==> src/rtl/intr_controller_if.sv <==
// Bus bundle between a CPU-side agent and the interrupt controller.
// The CPU side drives requests, mask writes and ack/eoi; the controller drives int_req/int_id/in_service/pending.
interface intr_if;
    localparam int unsigned NUM_LINES = 8;
    localparam int unsigned ID_W      = 3;

    logic [NUM_LINES-1:0] irq_in;
    logic                 mask_we;
    logic [NUM_LINES-1:0] mask_data;
    logic                 ack;
    logic                 eoi;
    logic                 int_req;
    logic [ID_W-1:0]      int_id;
    logic                 in_service;
    logic [NUM_LINES-1:0] pending;

    modport master (
        output irq_in, mask_we, mask_data, ack, eoi,
        input  int_req, int_id, in_service, pending
    );

    modport slave (
        input  irq_in, mask_we, mask_data, ack, eoi,
        output int_req, int_id, in_service, pending
    );
endinterface

==> src/rtl/intr_controller.sv <==
// 8-line edge-triggered interrupt controller with fixed priority (line 7 highest) and ack/eoi handshake.
// Optional macro INTR_SYNC_EN inserts a two-flop synchronizer on irq_in ahead of edge detection.
module intr_controller (
    input  logic clk,
    input  logic reset,
    intr_if.slave bus
);
    localparam int unsigned NUM_LINES = 8;
    localparam int unsigned ID_W      = 3;

    typedef enum logic [1:0] {
        IDLE    = 2'd0,
        REQUEST = 2'd1,
        SERVICE = 2'd2
    } state_e;

    state_e               state_q, state_d;
    logic [NUM_LINES-1:0] irq_s;
    logic [NUM_LINES-1:0] prev_q;
    logic [NUM_LINES-1:0] pending_q, pending_d;
    logic [NUM_LINES-1:0] mask_q, mask_d;
    logic [NUM_LINES-1:0] rise_c, clr_c, avail_c;
    logic                 int_req_q, int_req_d;
    logic                 in_service_q, in_service_d;
    logic [ID_W-1:0]      int_id_q, int_id_d;
    logic [ID_W-1:0]      top_id_c;

`ifdef INTR_SYNC_EN
    logic [NUM_LINES-1:0] sync1_q, sync2_q;

    // Two-flop synchronizer per request line
    always_ff @(posedge clk or posedge reset) begin
        if (reset) begin
            sync1_q <= '0;
            sync2_q <= '0;
        end else begin
            sync1_q <= bus.irq_in;
            sync2_q <= sync1_q;
        end
    end

    assign irq_s = sync2_q;
`else
    assign irq_s = bus.irq_in;
`endif

    assign rise_c  = irq_s & ~prev_q;
    assign avail_c = pending_q & ~mask_q;
    assign mask_d  = bus.mask_we ? bus.mask_data : mask_q;

    // Highest set index wins; ascending scan lets later (higher) bits overwrite
    always_comb begin
        top_id_c = '0;
        for (int i = 0; i < int'(NUM_LINES); i++) begin
            if (avail_c[i]) top_id_c = ID_W'(i);
        end
    end

    always_ff @(posedge clk or posedge reset) begin
        if (reset) begin
            state_q      <= IDLE;
            prev_q       <= '0;
            pending_q    <= '0;
            mask_q       <= '0;
            int_req_q    <= 1'b0;
            int_id_q     <= '0;
            in_service_q <= 1'b0;
        end else begin
            state_q      <= state_d;
            prev_q       <= irq_s;
            pending_q    <= pending_d;
            mask_q       <= mask_d;
            int_req_q    <= int_req_d;
            int_id_q     <= int_id_d;
            in_service_q <= in_service_d;
        end
    end

    // Next-state logic; a new edge on the line being acked wins over its clear
    always_comb begin
        state_d      = state_q;
        int_req_d    = int_req_q;
        int_id_d     = int_id_q;
        in_service_d = in_service_q;
        clr_c        = '0;

        case (state_q)
            IDLE: begin
                if (avail_c != '0) begin
                    int_id_d  = top_id_c;
                    int_req_d = 1'b1;
                    state_d   = REQUEST;
                end
            end
            REQUEST: begin
                if (bus.ack) begin
                    clr_c[int_id_q] = 1'b1;
                    int_req_d       = 1'b0;
                    in_service_d    = 1'b1;
                    state_d         = SERVICE;
                end
            end
            SERVICE: begin
                if (bus.eoi) begin
                    in_service_d = 1'b0;
                    state_d      = IDLE;
                end
            end
            default: begin
                int_req_d    = 1'b0;
                in_service_d = 1'b0;
                state_d      = IDLE;
            end
        endcase

        pending_d = (pending_q & ~clr_c) | rise_c;
    end

    assign bus.int_req    = int_req_q;
    assign bus.int_id     = int_id_q;
    assign bus.in_service = in_service_q;
    assign bus.pending    = pending_q;
endmodule

==> src/flat_wrapper.sv <==
// flat-port wrapper written by rule: the top's interface ports become plain ports
module intr_controller_flat 
  (clk, reset, bus_irq_in, bus_mask_we, bus_mask_data, bus_ack, bus_eoi, bus_int_req, bus_int_id, bus_in_service, bus_pending);
  intr_if bus_i ();
  input  logic clk;
  input  logic reset;
  input wire logic [$bits(bus_i.irq_in)-1:0] bus_irq_in;
  input wire logic [$bits(bus_i.mask_we)-1:0] bus_mask_we;
  input wire logic [$bits(bus_i.mask_data)-1:0] bus_mask_data;
  input wire logic [$bits(bus_i.ack)-1:0] bus_ack;
  input wire logic [$bits(bus_i.eoi)-1:0] bus_eoi;
  output wire logic [$bits(bus_i.int_req)-1:0] bus_int_req;
  output wire logic [$bits(bus_i.int_id)-1:0] bus_int_id;
  output wire logic [$bits(bus_i.in_service)-1:0] bus_in_service;
  output wire logic [$bits(bus_i.pending)-1:0] bus_pending;
  assign bus_i.irq_in = bus_irq_in;
  assign bus_i.mask_we = bus_mask_we;
  assign bus_i.mask_data = bus_mask_data;
  assign bus_i.ack = bus_ack;
  assign bus_i.eoi = bus_eoi;
  assign bus_int_req = bus_i.int_req;
  assign bus_int_id = bus_i.int_id;
  assign bus_in_service = bus_i.in_service;
  assign bus_pending = bus_i.pending;
  intr_controller u_core (.clk(clk), .reset(reset), .bus(bus_i));
endmodule
==> config.mk <==
export PLATFORM = ihp-sg13g2
export DESIGN_NAME = intr_controller_flat
export DESIGN_NICKNAME = d
export VERILOG_FILES = /design/src/rtl/intr_controller_if.sv /design/src/rtl/intr_controller.sv /design/src/flat_wrapper.sv
export SDC_FILE = /design/constraint.sdc
export NUM_CORES = 1
export LEC_CHECK = 0
export BUFFER_PORTS_ARGS = -buffer_cell sg13g2_buf_2
export CAP_MARGIN = 20
export CORE_MARGIN = 20
export CORE_UTILIZATION = 25
export CTS_BUF_LIST = sg13g2_buf_8
export CTS_CLUSTER_DIAMETER = 60
export DETAILED_ROUTE_END_ITERATION = 10
export PLACE_DENSITY_LB_ADDON = 0.2
export SLEW_MARGIN = 20
export SYNTH_ARGS = -nofsm -noshare
export SYNTH_HDL_FRONTEND = slang
export SYNTH_SLANG_ARGS = --single-unit
==> constraint.sdc <==
create_clock -name clk -period 1 [get_ports clk]
set_clock_uncertainty 0.05 [all_clocks]
set_input_delay 0.15 -clock clk [delete_from_list [all_inputs] [get_ports clk]]
set_output_delay 0.15 -clock clk [all_outputs]
set_load 0.005 [all_outputs]
==> reports/results.ini, run 1 <==
[run_status]
status = finished, violations left
violations = setup timing

[power_and_ir_drop]
finalPower_mw = 3.959
powerDensity_nw_per_um2 = 1237
leakagePower_nw = 361.2
vdd_ir_drop_max_mv = 11.57

[yosys]
ys.flop_type = dfrbpq_1
syn-num-nets = 135
yosysUniqueCellTypes = 21
synth_comb_area_leader = simple AND/OR/NAND/NOR gates
synth_top_area_share_pct = 64.83
yosys.area.top_type = dfrbpq_1
synth.area.top_cells = dfrbpq_1 65%, mux2_1 7.0%, o21ai_1 6.6%
syn_area_per_cell_sq_um = 20.55
yosys.cell_count.top_type = dfrbpq_1
ys_ff_latch = 31
synth_compound_area_share_pct = 8.519
syn-cell-area_sq_um = 2342
seq_area_frac_synth_pct = 64.83
synthTopCellsByCount = 31 x dfrbpq_1, 17 x o21ai_1, 10 x inv_1, 10 x nand2b_1, 9 x mux2_1
synthMuxAreaShare_pct = 7.824
yosys_warnings = 1
synthSimpleGateAreaFrac_pct = 16.19
netlist_instances = 114
synth_xor_area_share_pct = 0

[sta]
slew_violations = 0
drv_fanout = 0
period_share_pct = 100.1
tightest_slew_ns = 0.1996
fin_crit_ns = 1.001
finalSetupViolCount = 1
finalHoldViolCount = 0
max_freq_mhz = 999.2
slew_headroom_pct = 92.04
setup_slack_ns = -0.0007651
rsz0062_at_grt = true

[finish]
n_antenna_cell = 0
finalNonFillerCells = 199
fillers = 587
areaGrowthSynthToFinish_pct = 36.64
final_area_sq_um = 3201
drive_above_1_share_pct = 26.13
final_nets = 215
multiInputGateArea_sq_um = 771.1
finish.utilization_pct = 36.57
seqCellArea_sq_um = 1520

[placed_design]
place.gp.congestion = 0.4984
dpl.cell_count = 181
io_buffers = 33
post-dp-hpwl_mm = 3.809
place_area_sq_um = 2930

[job]
cap_violations = 0

[global_routing]
grt-ovfl-total = 0
grt_util_metal3_pct = 6.204
grt_pass1_wl_mm = 7.423
grt_use_metal4_pct = 0
grt_max_degree = 9
grtUsageTotal_pct = 3.945
use_metal2_pct = 10.02
grt_pass1_vias = 1142
grt_antenna_before_repair = 0
grt_busiest_layer = Metal2

[clocking]
cts_tree = built
clockRootBuffer = buf_8
clock_path_buffers = 2
cts_made_buffers = 9
htreeDepth = 3
clk_latency_ns = 0.17
clkTransAtPathRegs_ns = 0.03
clock-sinks = 31

[routing]
drt-initial-drc-count = 21
first_pass_iters = 4
viasPerCell = 5.116
wl_per_cell_um = 23.94
ant_nets = 0
drt_wl_total_mm = 4.765
drc = 0
vias = 1018

[die]
placementRows = 24
initial_utilization_pct = 26.76
dieArea_sq_um = 18710
core_sq_um = 8753
die_h_um = 136.8
chipWidth_um = 136.8
n_tap_cell = 0
io_pins = 34

[worst_setup_path]
arrival_ns = 1.00
critical_path_required_ns = 1.00
crit_path_end_kind = flip-flop
crit_path_start_kind = flip-flop
crit_type = reg -> reg
cp_max_fo = 4

[worst_hold_path]
hold_path.class = in -> reg

cell usage in the layout, fill, tap and decap left out, types with 2 or more instances in the layout:
master    instances
nor2b_1           5
inv_1            17
nand2b_2          3
nand2_1           6
a21o_1            2
and2_1            3
buf_8            11
o21ai_1          17
nor2_1            4
nand2b_1          9
buf_1            33
mux2_1            9
buf_2            35
nor3_1            5
dfrbpq_1         30
routing by layer:
layer,wire length [um],vias to the layer above
Metal1,-,575
Metal2,2670,443
Metal3,2094,0
Metal4,0,0
Metal5,0,-
path summary, 6_finish.rpt:
| check | from | endpoint | slack, ns | cells past startpoint |
|---|---|---|---|---|
| max in group asynchronous | reset | u_core.prev_q[7] | 0.40 | 4 |
| hold reg to reg | u_core.prev_q[6] | u_core.bus.pending[6] | 0.21 | 1 |
| hold / removal | bus_irq_in[6] | u_core.prev_q[6] | 0.02 | 1 |
| setup / recovery | u_core.mask_q[7] | u_core.bus.int_id[0] | -0.0008 | 5 |
| setup reg to reg | u_core.mask_q[7] | u_core.bus.int_id[0] | -0.0008 | 5 |
| min in group asynchronous | reset | u_core.prev_q[1] | 0.29 | 2 |
sequential cells by signal (all words and copies together), names as in the netlist:
name                   cells
u_core.bus.pending         8
u_core.mask_q              8
u_core.prev_q              8
u_core.bus.int_id          3
u_core.state_q             2
u_core.bus.in_service      1
u_core.bus.int_req         1
area by class of cell:
cell class / instances / area share (%)
clock buffer: 9 / 6.633
multi-input combinational: 72 / 24.09
clock inverter: 7 / 1.190
inverter: 10 / 1.701
sequential: 31 / 47.51
timing repair buffer: 70 / 18.88
worst max-delay path, cell delays in order, from the launching register on:
cell and delay (ns):
dfrbpq_1 0.18, nand2b_1 0.09, nand4_1 0.17, o21ai_1 0.13, buf_2 0.12, mux2_1 0.16
power by group:
part / switching (mW) / internal [mW]
clock network: 0.370 / 0.679
logic: 0.374 / 0.446
registers: 0.109 / 1.98
metrics by stage:
| stage | hold slack [ns] | setup TNS, ns | worst slack [ns] |
|---|---|---|---|
| floorplan | 0.1322 | -0.03525 | -0.01772 |
| finish | 0.02318 | -0.0007651 | -0.0007651 |
| global route | 0.007863 | -0.1212 | -0.05834 |
| CTS | 0.01715 | 0 | 0.0003176 |
| global placement | 0.1967 | 0 | 0.01506 |
| detailed placement | 0.1990 | -0.01407 | -0.01212 |
cell families (layout without fill, tap and decap cells):
family | Yosys count | after routing
AO/OA/AOI/OAI | 21 | 21
buffers and inverters | 11 | 96
flip-flops | 31 | 31
multiplexers | 10 | 10
AND/OR/NAND/NOR | 41 | 41
repair_timing:
item / in CTS / in global routing
setup endpoints to repair: 2 / 6
gates resized for setup: 0 / 1
pin swaps: 2 / 1
hold buffers: 0 / 0
setup buffers: 0 / 2
Power figures use the tool's default switching activity.
==> inputs of run 2 (changes only) <==
CORE_UTILIZATION = 49   (was 25)
PLACE_DENSITY_LB_ADDON = 0.3   (was 0.2)
==> reports/results.ini, run 2 (same netlist as run 1, synthesis figures left out) <==
[sta]
setup_slack_ns = -0.009892  ; was -0.0007651 ns
finalHoldViolCount = 0  ; unchanged
rsz0062_at_grt = true  ; unchanged
hold_slack_ns = 0.02701  ; was 0.02318 ns
max_freq_mhz = 990.2  ; was 999.2 MHz
drv_fanout = 0  ; unchanged
tightest_slew_ns = 0.1796  ; was 0.1996 ns
setup_tns_ns = -0.01928  ; was -0.0007651 ns
slew_headroom_pct = 92.84  ; was 92.04%
fin_crit_ns = 1.010  ; was 1.001 ns
slew_violations = 0  ; unchanged
finalSetupViolCount = 2  ; was 1
period_share_pct = 101.0  ; was 100.1%

[clocking]
cts_made_buffers = 9  ; unchanged
clk_latency_ns = 0.17  ; about the same
clkTransAtPathRegs_ns = 0.03  ; about the same
cts_tree = built  ; unchanged
clock-sinks = 31  ; unchanged
clockRootBuffer = buf_8  ; unchanged
hold_buffers = 0  ; unchanged
htreeDepth = 3  ; unchanged
clock_path_buffers = 2  ; unchanged

[worst_setup_path]
crit_path_start_kind = flip-flop  ; unchanged
cp_max_fo = 4  ; unchanged
crit_path_end_kind = flip-flop  ; unchanged
arrival_ns = 1.01  ; was 1.00 ns
path_cells = nor2b_2, or4_1, o21ai_1, buf_2, mux2_1  ; was nand2b_1, nand4_1, o21ai_1, buf_2, mux2_1
crit_slowest_cell = or4_1  ; was dfrbpq_1
r2r_setup_slack_ns = -0.01  ; was -0.0008 ns
slowest_delay_ns = 0.22  ; was 0.18 ns
rr_endpoint = u_core.bus.int_id[0]  ; unchanged
rr_startpoint = u_core.bus.pending[2]  ; was u_core.mask_q[7]
reg2regPathDepth = 5  ; unchanged
critical_path_required_ns = 1.00  ; about the same
crit_type = reg -> reg  ; unchanged

[global_routing]
grt_antenna_before_repair = 0  ; unchanged
grt_max_degree = 9  ; unchanged
grt-ovfl-total = 0  ; unchanged
grt_pass1_vias = 1159  ; was 1142
grtUsageTotal_pct = 5.722  ; was 3.945%
grt_pass1_wl_mm = 7.300  ; was 7.423 mm

[power_and_ir_drop]
leakagePower_nw = 106.8  ; was 361.2 nW
seqPwrFrac_pct = 52.9  ; was 52.8%
switching_power_mw = 0.8719  ; was 0.8538 mW
p_comb_share_pct = 20.6  ; was 20.7%
vdd_ir_drop_max_mv = 14.12  ; was 11.57 mV
switching_share_pct = 22.02  ; was 21.56%
finalPower_mw = 3.959  ; about the same
clockPowerShare_pct = 26.5  ; about the same
powerDensity_nw_per_um2 = 1272  ; was 1237 nW/um^2
p_int_mw = 3.087  ; was 3.105 mW

[worst_hold_path]
min_from = bus_irq_in[3]  ; was bus_irq_in[6]
hold_path.class = in -> reg  ; unchanged
min_to = u_core.prev_q[3]  ; was u_core.prev_q[6]
hold_depth = 1  ; unchanged

[die]
placementRows = 17  ; was 24
initial_utilization_pct = 53.11  ; was 26.76%
n_tap_cell = 0  ; unchanged
die_h_um = 109.1  ; was 136.8 um
core_sq_um = 4411  ; was 8753 sq um
io_pins = 34  ; unchanged
chipWidth_um = 109.1  ; was 136.8 um
dieArea_sq_um = 11910  ; was 18710 sq um

[run_status]
status = finished, violations left  ; unchanged
violations = setup timing  ; unchanged

[finish]
drive_above_1_share_pct = 26.70  ; was 26.13%
n_antenna_cell = 0  ; unchanged
final_common_cell = buf_2  ; unchanged
finish.utilization_pct = 70.55  ; was 36.57%
areaGrowthSynthToFinish_pct = 32.84  ; was 36.64%
mostFrequentLayoutCells = 36 x buf_2, 30 x dfrbpq_1, 26 x buf_1, 17 x o21ai_1, 17 x inv_1  ; was 35 x buf_2, 33 x buf_1, 30 x dfrbpq_1, 17 x o21ai_1, 17 x inv_1
final_nets = 207  ; was 215

[routing]
drc = 0  ; unchanged
viasPerCell = 5.717  ; was 5.116
first_pass_iters = 4  ; unchanged
drt_wl_total_mm = 4.655  ; was 4.765 mm
wl_per_cell_um = 24.37  ; was 23.94 um
ant_nets = 0  ; unchanged
drt-initial-drc-count = 74  ; was 21
vias = 1092  ; was 1018

[placed_design]
place.gp.congestion = 0.5231  ; was 0.4984
post-dp-hpwl_mm = 3.584  ; was 3.809 mm
io_buffers = 33  ; unchanged

[job]
cap_violations = 0  ; unchanged

## run 2: how the worst max path moves through the flow
stage                                from              endpoint  slack [ns]  cells after the start
detailed placement  u_core.bus.pending[3]  u_core.bus.int_id[0]       -0.05                      4
global placement    u_core.bus.pending[3]  u_core.bus.int_id[1]       -0.01                      4
floorplan           u_core.bus.pending[3]  u_core.bus.int_id[1]       -0.02                      4
global route        u_core.bus.pending[0]  u_core.bus.int_id[1]       -0.07                      5
CTS                 u_core.bus.pending[0]  u_core.bus.int_id[0]      -0.003                      5
finish              u_core.bus.pending[2]  u_core.bus.int_id[0]       -0.01                      5
## run 2: power by group through the flow
| stage | registers, mW | logic [mW] | clock network, mW |
|---|---|---|---|
| final | 2.09 | 0.815 | 1.05 |
| after CTS | 2.09 | 0.808 | 1.07 |
| after floorplan | 2.11 | 0.385 | 0 |
| after global placement | 2.09 | 0.758 | 0 |
| after global routing | 2.12 | 0.902 | 1.12 |
| after detailed placement | 2.10 | 0.782 | 0 |
## run 2: what timing repair did
action                     in CTS  in global routing
setup buffers                   2                  1
gates resized for setup         0                  1
pin swaps                       2                  0
setup endpoints to repair       4                  5
## run 2: area by class of cell
cell class / instances / area (sq um)
sequential: 31 / 1520
fill: 192 / 1299
multi-input combinational: 72 / 771.1
timing repair buffer: 62 / 515.3
clock buffer: 9 / 212.3
inverter: 10 / 54.43
clock inverter: 7 / 38.10
## run 2: metrics by stage
step | worst slack, ns | instance area, sq um | cells
2_1_floorplan | -0.01772 | 2348 | 114
4_1_cts | -0.002539 | 3099 | 190
5_1_grt | -0.06501 | 3112 | 191
3_3_place_gp | -0.01029 | 2832 | 172
6_report | -0.009892 | 3112 | 191
3_5_place_dp | -0.05189 | 2832 | 172
## run 2: routing by layer
metal	part of all wire, %	wire [um]	GRT usage (%)	up-vias
Metal1	-	-	-	561
Metal2	55	2539	14.36	509
Metal3	42	1971	8.834	22
Metal4	3.1	144	0.4400	0
Metal5	0	0	0	-
## run 2: worst max-delay path: cells and delay by family (launching register included)
family / cells / cell delay [ns]
simple gates: 2 / 0.30
buf+inv: 1 / 0.12
compound gates: 1 / 0.09
flops: 1 / 0.18
mux: 1 / 0.16
==> inputs of run 3 (changes only) <==
PLACE_DENSITY = 0.79   (was unset)
PLACE_DENSITY_LB_ADDON = unset   (was 0.3)
==> reports/results.ini, run 3 (same netlist as run 1, synthesis figures left out) <==
[routing]
drc = 0  ; unchanged
vias = 1030  ; was 1092
drt_wl_total_mm = 4.547  ; was 4.655 mm
first_pass_iters = 4  ; unchanged
wl_per_cell_um = 23.93  ; was 24.37 um
ant_nets = 0  ; unchanged
drt-initial-drc-count = 102  ; was 74
viasPerCell = 5.421  ; was 5.717

[clocking]
hold_buffers = 0  ; unchanged
clock-sinks = 31  ; unchanged
clock_path_buffers = 2  ; unchanged
cts_tree = built  ; unchanged
clk_latency_ns = 0.16  ; was 0.17 ns
htreeDepth = 3  ; unchanged
clkTransAtPathRegs_ns = 0.03  ; about the same
clockRootBuffer = buf_8  ; unchanged
cts_made_buffers = 9  ; unchanged

[die]
placementRows = 17  ; unchanged
n_tap_cell = 0  ; unchanged
io_pins = 34  ; unchanged
initial_utilization_pct = 53.11  ; unchanged
core_sq_um = 4411  ; unchanged
die_h_um = 109.1  ; unchanged
dieArea_sq_um = 11910  ; unchanged
chipWidth_um = 109.1  ; unchanged

[job]
cap_violations = 0  ; unchanged

[finish]
n_antenna_cell = 0  ; unchanged
mostFrequentLayoutCells = 35 x buf_2, 29 x dfrbpq_1, 26 x buf_1, 17 x o21ai_1, 17 x inv_1  ; was 36 x buf_2, 30 x dfrbpq_1, 26 x buf_1, 17 x o21ai_1, 17 x inv_1
final_area_sq_um = 3104  ; was 3112 sq um
finish.utilization_pct = 70.38  ; was 70.55%
drive_above_1_share_pct = 26.84  ; was 26.70%
areaGrowthSynthToFinish_pct = 32.53  ; was 32.84%
final_common_cell = buf_2  ; unchanged
final_nets = 206  ; was 207

[global_routing]
grt_pass1_vias = 1076  ; was 1159
grt-ovfl-total = 0  ; unchanged
grt_antenna_before_repair = 0  ; unchanged
grt_pass1_wl_mm = 7.027  ; was 7.300 mm
grtUsageTotal_pct = 5.628  ; was 5.722%
grt_max_degree = 9  ; unchanged

[worst_setup_path]
crit_path_start = u_core.bus.pending[2]  ; unchanged
crit_path_start_kind = flip-flop  ; unchanged
r2r_setup_slack_ns = -0.02  ; was -0.01 ns
rr_endpoint = u_core.bus.int_id[0]  ; unchanged
crit_path_end_kind = flip-flop  ; unchanged
reg2regPathDepth = 5  ; unchanged
crit_type = reg -> reg  ; unchanged
rr_startpoint = u_core.bus.pending[2]  ; unchanged
arrival_ns = 1.01  ; about the same
critical_path_required_ns = 1.00  ; about the same
cp_max_fo = 4  ; unchanged

[placed_design]
post-dp-hpwl_mm = 3.646  ; was 3.584 mm
place_area_sq_um = 2830  ; was 2832 sq um
io_buffers = 33  ; unchanged
dpl_worst_slack_ns = -0.02648  ; was -0.05189 ns
place.gp.congestion = 0.5316  ; was 0.5231

[sta]
tightest_slew_ns = 0.1931  ; was 0.1796 ns
finalHoldViolCount = 0  ; unchanged
drv_fanout = 0  ; unchanged
slew_headroom_pct = 92.30  ; was 92.84%
setup_slack_ns = -0.01551  ; was -0.009892 ns
setup_tns_ns = -0.02949  ; was -0.01928 ns
slew_violations = 0  ; unchanged
max_freq_mhz = 984.7  ; was 990.2 MHz
fin_crit_ns = 1.016  ; was 1.010 ns
rsz0062_at_grt = true  ; unchanged
finalSetupViolCount = 2  ; unchanged
period_share_pct = 101.6  ; was 101.0%

[worst_hold_path]
hold_path.class = in -> reg  ; unchanged
min_from = bus_irq_in[1]  ; was bus_irq_in[3]
min_to = u_core.prev_q[1]  ; was u_core.prev_q[3]
hold_depth = 1  ; unchanged

[power_and_ir_drop]
powerDensity_nw_per_um2 = 1271  ; was 1272 nW/um^2
vdd_ir_drop_max_mv = 12.85  ; was 14.12 mV
finalPower_mw = 3.946  ; was 3.959 mW
leakagePower_nw = 104.3  ; was 106.8 nW

[run_status]
status = finished, violations left  ; unchanged
violations = setup timing  ; unchanged

==> run 3: how the worst max path moves through the flow <==
| stage | end | slack, ns | cells after the start |
|---|---|---|---|
| floorplan | u_core.bus.int_id[1] | -0.02 | 4 |
| global placement | u_core.bus.int_id[1] | -0.009 | 4 |
| detailed placement | u_core.bus.int_id[0] | -0.03 | 4 |
| CTS | u_core.bus.int_id[0] | 0.02 | 5 |
| global route | u_core.bus.int_id[0] | -0.05 | 5 |
| finish | u_core.bus.int_id[0] | -0.02 | 5 |
==> run 3: final cells by class <==
| type | count | area, sq um |
|---|---|---|
| Sequential cell | 31 | 1522 |
| Timing Repair Buffer | 61 | 506.2 |
| Multi-Input combinational cell | 72 | 771.1 |
| Inverter | 10 | 54.43 |
| Clock inverter | 7 | 38.10 |
| Fill cell | 202 | 1306 |
| Clock buffer | 9 | 212.3 |
==> run 3: what timing repair did <==
action	in CTS	in global routing
resized for setup	0	2
setup buffers	1	1
pin swaps	1	2
endpoints found under the setup margin	2	5
==> run 3: metrics by stage <==
stage                     hold WS (ns)  std cells
after detailed placement        0.1976        172
after CTS                      0.01960        189
after global routing           0.01239        190
after global placement          0.1961        172
final                          0.02767        190
after floorplan                 0.1322        114
==> run 3: critical path: stages, from the launching register on <==
cell,delay [ns]
dfrbpq_2,0.18
nor2b_2,0.08
or4_1,0.21
o21ai_1,0.10
buf_2,0.12
mux2_1,0.16
==> run 3: metal layers <==
metal   vias to the layer above  track usage (%)  routed length [um]
Metal1                      557                -                   -
Metal2                      441            15.04                2653
Metal3                       32            8.328                1763
Metal4                        0                0                 130
Metal5                        -                0                   0
==> run 3: where the power goes <==
| part | total [mW] | internal (mW) | switching, mW |
|---|---|---|---|
| logic | 0.811 | 0.426 | 0.386 |
| clock network | 1.04 | 0.680 | 0.359 |
| registers | 2.10 | 1.98 | 0.114 |
| total | 3.95 | 3.09 | 0.860 |
